File: src/rtl/conv_window_3x3.sv
// Streaming 3x3 window generator: two row delay lines plus a column shift window,
// emitting only neighbourhoods that lie fully inside the image.
module conv_window_3x3 #(
  parameter int WIDTH = 8,
  parameter int IMG_W = 8,
  parameter int IMG_H = 8
) (
  input  logic                       clk,
  input  logic                       rst_n,
  input  logic                       valid_i,
  input  logic [WIDTH-1:0]           data_i,
  output logic [9*WIDTH-1:0]         window_o,
  output logic                       valid_o,
  output logic                       frame_done_o,
  output logic [$clog2(IMG_W)-1:0]   col_o,
  output logic [$clog2(IMG_H)-1:0]   row_o
);

  localparam int CW = $clog2(IMG_W);
  localparam int RW = $clog2(IMG_H);
  localparam logic [CW-1:0] COL_LAST = CW'(IMG_W - 1);
  localparam logic [RW-1:0] ROW_LAST = RW'(IMG_H - 1);
  localparam logic [CW-1:0] COL_FIRST_WIN = CW'(2);
  localparam logic [RW-1:0] ROW_FIRST_WIN = RW'(2);

  logic [WIDTH-1:0]   lb1_q [IMG_W];
  logic [WIDTH-1:0]   lb1_d [IMG_W];
  logic [WIDTH-1:0]   lb2_q [IMG_W];
  logic [WIDTH-1:0]   lb2_d [IMG_W];
  logic [3*WIDTH-1:0] col0_q, col0_d;
  logic [3*WIDTH-1:0] col1_q, col1_d;
  logic [3*WIDTH-1:0] new_col;
  logic [9*WIDTH-1:0] window_q, window_d;
  logic               valid_q, valid_d;
  logic               frame_done_q, frame_done_d;
  logic [CW-1:0]      col_q, col_d;
  logic [RW-1:0]      row_q, row_d;
  logic               emit;

  always_comb begin
    lb1_d        = lb1_q;
    lb2_d        = lb2_q;
    col0_d       = col0_q;
    col1_d       = col1_q;
    window_d     = window_q;
    col_d        = col_q;
    row_d        = row_q;
    valid_d      = 1'b0;
    frame_done_d = 1'b0;
    // Newest column, top row (oldest line) in the low slot.
    new_col      = {data_i, lb1_q[IMG_W-1], lb2_q[IMG_W-1]};
    emit         = valid_i && (row_q >= ROW_FIRST_WIN) && (col_q >= COL_FIRST_WIN);

    if (valid_i) begin
      lb1_d[0] = data_i;
      lb2_d[0] = lb1_q[IMG_W-1];
      for (int i = 1; i < IMG_W; i++) begin
        lb1_d[i] = lb1_q[i-1];
        lb2_d[i] = lb2_q[i-1];
      end
      col0_d = col1_q;
      col1_d = new_col;

      if (col_q == COL_LAST) begin
        col_d = '0;
        row_d = (row_q == ROW_LAST) ? '0 : row_q + RW'(1);
      end else begin
        col_d = col_q + CW'(1);
      end
    end

    // Output window only updates on emission so it holds between windows.
    if (emit) begin
      for (int r = 0; r < 3; r++) begin
        window_d[(3*r+0)*WIDTH +: WIDTH] = col0_q[r*WIDTH +: WIDTH];
        window_d[(3*r+1)*WIDTH +: WIDTH] = col1_q[r*WIDTH +: WIDTH];
        window_d[(3*r+2)*WIDTH +: WIDTH] = new_col[r*WIDTH +: WIDTH];
      end
      valid_d      = 1'b1;
      frame_done_d = (row_q == ROW_LAST) && (col_q == COL_LAST);
    end
  end

  always_ff @(posedge clk or negedge rst_n) begin
    if (!rst_n) begin
      lb1_q        <= '{default: '0};
      lb2_q        <= '{default: '0};
      col0_q       <= '0;
      col1_q       <= '0;
      window_q     <= '0;
      valid_q      <= 1'b0;
      frame_done_q <= 1'b0;
      col_q        <= '0;
      row_q        <= '0;
    end else begin
      lb1_q        <= lb1_d;
      lb2_q        <= lb2_d;
      col0_q       <= col0_d;
      col1_q       <= col1_d;
      window_q     <= window_d;
      valid_q      <= valid_d;
      frame_done_q <= frame_done_d;
      col_q        <= col_d;
      row_q        <= row_d;
    end
  end

  assign window_o     = window_q;
  assign valid_o      = valid_q;
  assign frame_done_o = frame_done_q;
  assign col_o        = col_q;
  assign row_o        = row_q;

endmodule
File: config.mk
export PLATFORM = asap7
export DESIGN_NAME = conv_window_3x3
export DESIGN_NICKNAME = d
export VERILOG_FILES = /design/src/rtl/conv_window_3x3.sv
export SDC_FILE = /design/constraint.sdc
export NUM_CORES = 1
export LEC_CHECK = 0
export ABC_AREA = 1
export BUFFER_PORTS_ARGS = -buffer_cell BUFx4_ASAP7_75t_R
export CAP_MARGIN = 5
export CORE_MARGIN = 1
export CORE_UTILIZATION = 60
export CORNER = WC
export DETAILED_ROUTE_END_ITERATION = 8
export GPL_TIMING_DRIVEN = 0
export PLACE_DENSITY = 0.79
export RECOVER_POWER = 50
export SYNTH_ARGS = -nofsm -noshare
export SYNTH_HDL_FRONTEND = slang
export SYNTH_SLANG_ARGS = --single-unit
File: constraint.sdc
# times in ps, capacitances in fF
create_clock -name clk -period 947 [get_ports clk]
set_clock_uncertainty 5 [all_clocks]
set_input_delay 142.05 -clock clk [delete_from_list [all_inputs] [get_ports clk]]
set_output_delay 142.05 -clock clk [all_outputs]
set_load 5 [all_outputs]
==> out/metrics.cfg, run 1 <==
[power_and_ir_drop]
p_switching_uw=356.0
netSwitchingFraction=0.4027
p_int_uw=526.3
cellPowerDensity_mw_per_mm2=4702
combPwrFrac=0.459
ir_drop_mv=2.665
leakagePower_uw=1.700
pwr-share-seq=0.326
clkPwrFrac=0.215

[timing]
slew_viol_final=186
final_hold_viol_count=0
period_needed_ps=595.1
worst_pin_slew_ps=546.5
relSlewSlack=-0.7077
setup_viol=0
rsz0062_at_grt=false
fmax_mhz=1681
fin_crit_sh=0.6284
setup_tns_ps=0

[routing]
dr.pass1.iters=3
drc=0
drt_iter0_drc=214
wire_per_inst_um=1.856
ant_nets=0
vias=9417
wl_mm=2.734
viasPerCell=6.393

[critical_path]
crit_fanout=57
critPathKind=in -> async
critPathArrivalTime_ps=751
end_kind=asynchronous set/reset pin
required_ps=1103
worst_setup_path_start_kind=input pin

[final_layout]
antenna_cells=0
syn_to_final_growth_pct=18.82
ff_latch_area_um2=84.91
final_layout_size_suffix_gt1_frac=0.2170
n_fill_cell=1286
multi_input_comb_area_um2=58.79
post-route-util=0.7286
fin_nets=1350

[clocking]
cts_tree=done
htree_levels=1
clkSlewWorstSetupHoldPaths_ps=24
cts-root-buf=BUFx4
clock_sinks=224
postCtsSetupBuffers=0
numCtsBuffers=27
clock_latency_ps=141
clock_path_buffers=3

[flow_run]
drv_cap=0

[logic_synthesis]
ys_seq_area_frac=0.5366
ys_warn_count=1
synthCells=994
syn_area_um2=158.3
avgSynthCellArea_um2=0.1592
synth.ff_latch_count=224
synth_cell_types=21

[die]
ios=91
start_util=0.6132
die_h_um=18.24
die_w_um=18.24
num_rows=59
dieArea_um2=332.7
core_area_um2=258.1

[place]
portBuffers=89
post-dp-hpwl_mm=1.994
gp_congestion=0.5640

[worst_hold_path]
hold_path.class=in -> reg

[global_route]
grt_usage=0.1005
grt_pass1_vias=8834
overflow=0
grt_max_degree=76
grt_pass1_wl_mm=4.499

[run_status]
status=complete, but fails checks
violations=slew limit

-- cell type report --
class | count | share of cell area
clock inverters | 1 | 0.0006203
well taps | 118 | 0.01830
flip-flops and latches | 224 | 0.4516
plain buffers | 63 | 0.03489
repair buffers | 93 | 0.04970
multi-input cells | 529 | 0.3126
inverters | 177 | 0.04172
clock buffers | 44 | 0.03846
tie cells | 224 | 0.05211
-- worst max-delay path, stage by stage --
cell   delay (ps)
BUFx2          19
BUFx2         149
BUFx2         186
BUFx2         210
-- what timing repair did --
action                                 4_1_cts  5_1_grt
gates resized for setup                      0        0
hold buffers                                 1        0
endpoints found under the hold margin       21        0
-- cell usage after synthesis --
library cell / n / area, um2
DFFASRHQNx1: 224 / 84.91
INVx1: 174 / 7.611
NOR2x1: 133 / 11.63
AO21x1: 129 / 11.28
OAI21x1: 77 / 8.981
NAND3x1: 72 / 11.55
NAND2x2: 70 / 10.21
BUFx2: 43 / 3.135
AND2x2: 17 / 1.487
AOI21x1: 17 / 1.983
BUFx6f: 8 / 1.166
NAND2x1: 8 / 0.6998
BUFx12f: 7 / 1.837
BUFx3: 3 / 0.2624
BUFx4f: 2 / 0.2333
INVx3: 2 / 0.1458
NOR3x1: 2 / 0.3208
XNOR2x2: 2 / 0.3208
XOR2x2: 2 / 0.3208
INVx6: 1 / 0.1166
TIEHIx1: 1 / 0.04374
-- kinds of logic (layout without fill, tap and decap cells) --
family,Yosys count,count (layout),share of synthesized area
AND/OR/NAND/NOR,302,302,0.2268
XOR/XNOR,4,4,0.004054
flip-flops,224,224,0.5366
AO/OA/AOI/OAI,223,223,0.1406
other,1,224,0.0002764
buffers and inverters,240,378,0.09167
-- stage by stage --
stage          total power [uW]  cells  setup WS, ps  cell area (um2)  hold WS (ps)
6_report                  884.1   1473         351.9            188.0         37.93
5_1_grt                   914.5   1473         310.9            188.0         27.06
4_1_cts                   890.2   1473         441.5            189.4         16.20
3_5_place_dp              702.4   1427         503.3            181.9         79.49
3_3_place_gp              696.2   1424         427.0            180.5         78.01
2_1_floorplan             605.5   1217         554.1            168.0         74.39
-- state kept, by name (all words and copies together), names as in the netlist, 3 cells and up --
register / count
window_o: 72
lb2_q: 62
lb1_q: 57
col1_q: 9
col_o: 3
col0_q: 16
row_o: 3
-- power by group through the flow --
stage	sequential (uW)	clock [uW]	combinational [uW]
final	288	190	406
after global routing	291	198	425
after CTS	288	191	411
after detailed placement	292	0	410
after global placement	292	0	404
after floorplan	288	0	317
-- metal layers --
layer	wire (um)	global-route usage
M3	1413	0.2068
M7	0	0
M6	0	0
M2	979	0.2484
M4	272	0.01971
M5	69	0.01916
-- final timing paths --
path / startpoint / depth (start not counted) / end / slack, ps
setup / recovery: rst_n / 4 / lb1_q[3] / 352
hold / removal: data_i[4] / 2 / lb1_q[60] / 38
setup reg to reg: col_o[2] / 6 / window_o[14] / 553
hold reg to reg: lb1_q[34] / 1 / lb1_q[34] / 79
max in group clk: row_o[0] / 2 / row_o[0] / 448
min in group asynchronous: rst_n / 2 / window_o[67] / 87
-- placed cells by master, fill, tap and decap left out --
master and count:
AOI21x1 17, BUFx10 2, NOR3x1 2, INVx3 1, AND2x2 17, TIEHIx1 224
XOR2x2 2, BUFx2 52, AO21x1 129, BUFx12f 7, BUFx6f 7, BUFx3 3
BUFx4 91, BUFx4f 2, NAND3x1 72, NAND2x1 8, DFFASRHQNx1 224, XNOR2x2 2
NAND2x2 70, NOR2x1 133, OAI21x1 77, INVx1 175, BUFx8 36, INVx6 2
Power figures use the tool's default switching activity.
==> run 2, diff against run 1 <==
--- a/config.mk
+++ b/config.mk
@@ -5,7 +5,7 @@
 export SDC_FILE = /design/constraint.sdc
 export NUM_CORES = 1
 export LEC_CHECK = 0
-export ABC_AREA = 1
+export ABC_AREA = 0
 export BUFFER_PORTS_ARGS = -buffer_cell BUFx4_ASAP7_75t_R
 export CAP_MARGIN = 5
 export CORE_MARGIN = 1
@@ -13,7 +13,7 @@
 export CORNER = WC
 export DETAILED_ROUTE_END_ITERATION = 8
 export GPL_TIMING_DRIVEN = 0
-export PLACE_DENSITY = 0.79
+export PLACE_DENSITY = 0.8
 export RECOVER_POWER = 50
 export SYNTH_ARGS = -nofsm -noshare
 export SYNTH_HDL_FRONTEND = slang
==> constraint.sdc (replaced) <==
# times in ps, capacitances in fF
create_clock -name clk -period 600 [get_ports clk]
set_clock_uncertainty 5 [all_clocks]
set_input_delay 90 -clock clk [delete_from_list [all_inputs] [get_ports clk]]
set_output_delay 90 -clock clk [all_outputs]
set_load 5 [all_outputs]
==> out/metrics.cfg, run 2 <==
[run_status]
status=complete, but fails checks
violations=slew limit

[clocking]
cts-root-buf=BUFx4
htree_levels=1  ; unchanged
numCtsBuffers=27  ; unchanged
cts_tree=done
clock_latency_ps=142  ; about the same
clock_path_buffers=3  ; unchanged
clkSlewWorstSetupHoldPaths_ps=24  ; about the same
clock_sinks=224  ; unchanged

[worst_hold_path]
hold_path.class=in -> reg

[die]
die_h_um=17.22  ; -5.6%
die_w_um=17.22  ; -5.6%
num_rows=56  ; -5.1%
dieArea_um2=296.5  ; -11%
start_util=0.6057  ; -0.007538
core_area_um2=229.4  ; -11%
ios=91  ; unchanged

[final_layout]
largest_reg_flops=72  ; unchanged
n_fill_cell=1126  ; -12%
final_layout_size_suffix_gt1_frac=0.3124  ; +0.09538
multi_input_comb_area_um2=43.13  ; -27%
ff_latch_area_um2=84.91  ; unchanged
final_area_um2=169.4  ; -9.9%
antenna_cells=0  ; unchanged
mostFrequentLayoutCells=DFFASRHQNx1 (224), TIEHIx1 (224), OA21x2 (160)
syn_to_final_growth_pct=21.88
fin_nets=1247  ; -7.6%

[logic_synthesis]
yosys-top-cells-area=DFFASRHQNx1 (61%), OA21x2 (12%), NAND2x1 (7.4%)
synthCells=882  ; -11%
synthAdderAreaFrac=0  ; unchanged
ys_seq_area_frac=0.6111  ; +0.07448
synth-compound-area-share=0.1899  ; +0.04931
yosys.area_share.simple=0.1147  ; -0.1122
synth.most_common_cell=DFFASRHQNx1
synthFlopType=DFFASRHQNx1
ys_warn_count=1  ; unchanged
yosys.area_share.xor_xnor=0.005771  ; +0.001717
synth_cell_types=20  ; -4.8%
synth.ff_latch_count=224  ; unchanged
async_reset_ff_frac=1.000  ; unchanged
synth_top_cells_by_count=DFFASRHQNx1 (224), OA21x2 (160), INVx1 (155)
synth_top_area_share=0.6111  ; +0.07448
synth_comb_area_leader=compound AO/OA/AOI/OAI gates
synth_area_leader_cell=DFFASRHQNx1
avgSynthCellArea_um2=0.1576  ; -1.0%
syn_area_um2=139.0  ; -12%

[critical_path]
worst_setup_path_start_kind=register
end_kind=output pin
crit_fanout=5  ; -91%
required_ps=505  ; -598 ps
critPathArrivalTime_ps=344  ; -407 ps
crit_family=flip-flops
critical_path_buf_inv_count=2  ; -2
cpPeakStageDelay_ps=115  ; -94 ps
critPathKind=reg -> out
critPathSlowestCell=DFFASRHQNx1
cp_cell_sequence=INVx1, BUFx4

[power_and_ir_drop]
ir_drop_mv=4.019  ; +51%
cellPowerDensity_mw_per_mm2=7965  ; +69%
leakagePower_uw=1.572  ; -7.5%
total_power_uw=1349  ; +53%

[timing]
fin_crit_sh=0.7322
relSlewSlack=-0.8363  ; -0.1286
fin_ws_ps=160.7  ; -191.3 ps
hold_ws_ps=10.80  ; -27.13 ps
slew_viol_final=227  ; +22%
period_needed_ps=439.3
worst_pin_slew_ps=587.6  ; +41.16 ps
fmax_mhz=2276
rsz0062_at_grt=false
final_hold_viol_count=0  ; unchanged
setup_viol=0  ; unchanged
setup_tns_ps=0  ; unchanged

[routing]
dr.pass1.iters=4  ; +1
ant_nets=0  ; unchanged
viasPerCell=6.606  ; +3.3%
vias=9030  ; -4.1%
wl_mm=2.721  ; -0.48%
drt_iter0_drc=128  ; -40%
wire_per_inst_um=1.990  ; +7.2%
drc=0  ; unchanged

[global_route]
overflow=0  ; unchanged
grt_pass1_wl_mm=4.288  ; -4.7%
grt_pass1_vias=8137  ; -7.9%
grt_usage=0.1110  ; +0.01052
grt_max_degree=88  ; +16%

[place]
portBuffers=89  ; unchanged
post-dp-hpwl_mm=1.976  ; -0.89%
preCtsSetupSlack_ps=179.7  ; -323.6 ps
placed_area_um2=162.0  ; -11%
gp_congestion=0.5712  ; +1.3%

[flow_run]
drv_cap=0  ; unchanged

-- run 2: cell types whose count changed in the layout (fill, tap and decap cells not counted), moves of 19 or more --
cell / previous run / this run
AND3x1: 0 / 29
OA21x2: 0 / 160
AOI21x1: 17 / 40
NAND3x1: 72 / 0
BUFx2: 52 / 72
INVx1: 175 / 156
NAND2x2: 70 / 1
AO21x1: 129 / 60
OAI21x1: 77 / 0
NAND2x1: 8 / 117
NOR2x1: 133 / 9
-- run 2: logic make-up (layout without fill, tap and decap cells) --
group | after synthesis | count (layout)
AO/OA/AOI/OAI | 261 | 261
XOR/XNOR | 5 | 5
buffers and inverters | 210 | 360
flip-flops | 224 | 224
other | 1 | 224
AND/OR/NAND/NOR | 181 | 181
-- run 2: where the power goes --
part / switching (uW) / total (uW) / internal, uW
Clock: 117 / 299 / 182
Sequential: 51.6 / 527 / 475
Combinational: 291 / 523 / 231
Total: 459 / 1350 / 888
-- run 2: timing repair --
action / CTS / global route
endpoints found under the setup margin: 0 / 0
hold buffers: 11 / 0
setup buffers: 0 / 0
hold endpoints to repair: 71 / 0
-- run 2: worst paths after layout --
path / depth (start not counted) / endpoint / startpoint / slack, ps
setup / recovery: 2 / col_o[2] / col_o[2] / 161
min in group asynchronous: 4 / valid_o / rst_n / 113
max in group asynchronous: 4 / lb2_q[21] / rst_n / 304
hold reg to reg: 1 / lb1_q[26] / lb1_q[26] / 77
setup reg to reg: 4 / window_o[45] / col_o[2] / 169
hold / removal: 3 / lb1_q[60] / data_i[4] / 11
-- run 2: area by class of cell --
type	instances	share of cell area
repair buffers	102	0.05906
well taps	112	0.01928
multi-input cells	447	0.2546
plain buffers	54	0.02350
inverters	156	0.04029
clock buffers	47	0.04356
clock inverters	1	0.0004304
tie cells	224	0.05785
flip-flops and latches	224	0.5014
-- run 2: metrics by stage --
stage / std cells / utilization
finish: 1367 / 0.7382
global route: 1367 / 0.7382
CTS: 1367 / 0.7427
detailed placement: 1308 / 0.7063
global placement: 1306 / 0.7020
floorplan: 1105 / -
-- run 2: worst reg2reg max path, delay by kind of cell, from the launching register on --
kind	cells	stage delay [ps]
compound gates	2	128
buf+inv	1	74
flops	1	109
simple gates	1	80
-- run 2: metal layers --
metal | GRT usage | routed length (um) | vias to the layer above | part of all wire
M4 | 0.02627 | 371 | 86 | 0.14
M1 | - | - | 3233 | -
M7 | 0 | 0 | - | 0
M3 | 0.2349 | 1391 | 723 | 0.51
M6 | 0 | 0 | 0 | 0
M2 | 0.2640 | 889 | 4988 | 0.33
M5 | 0.02083 | 68 | 0 | 0.025
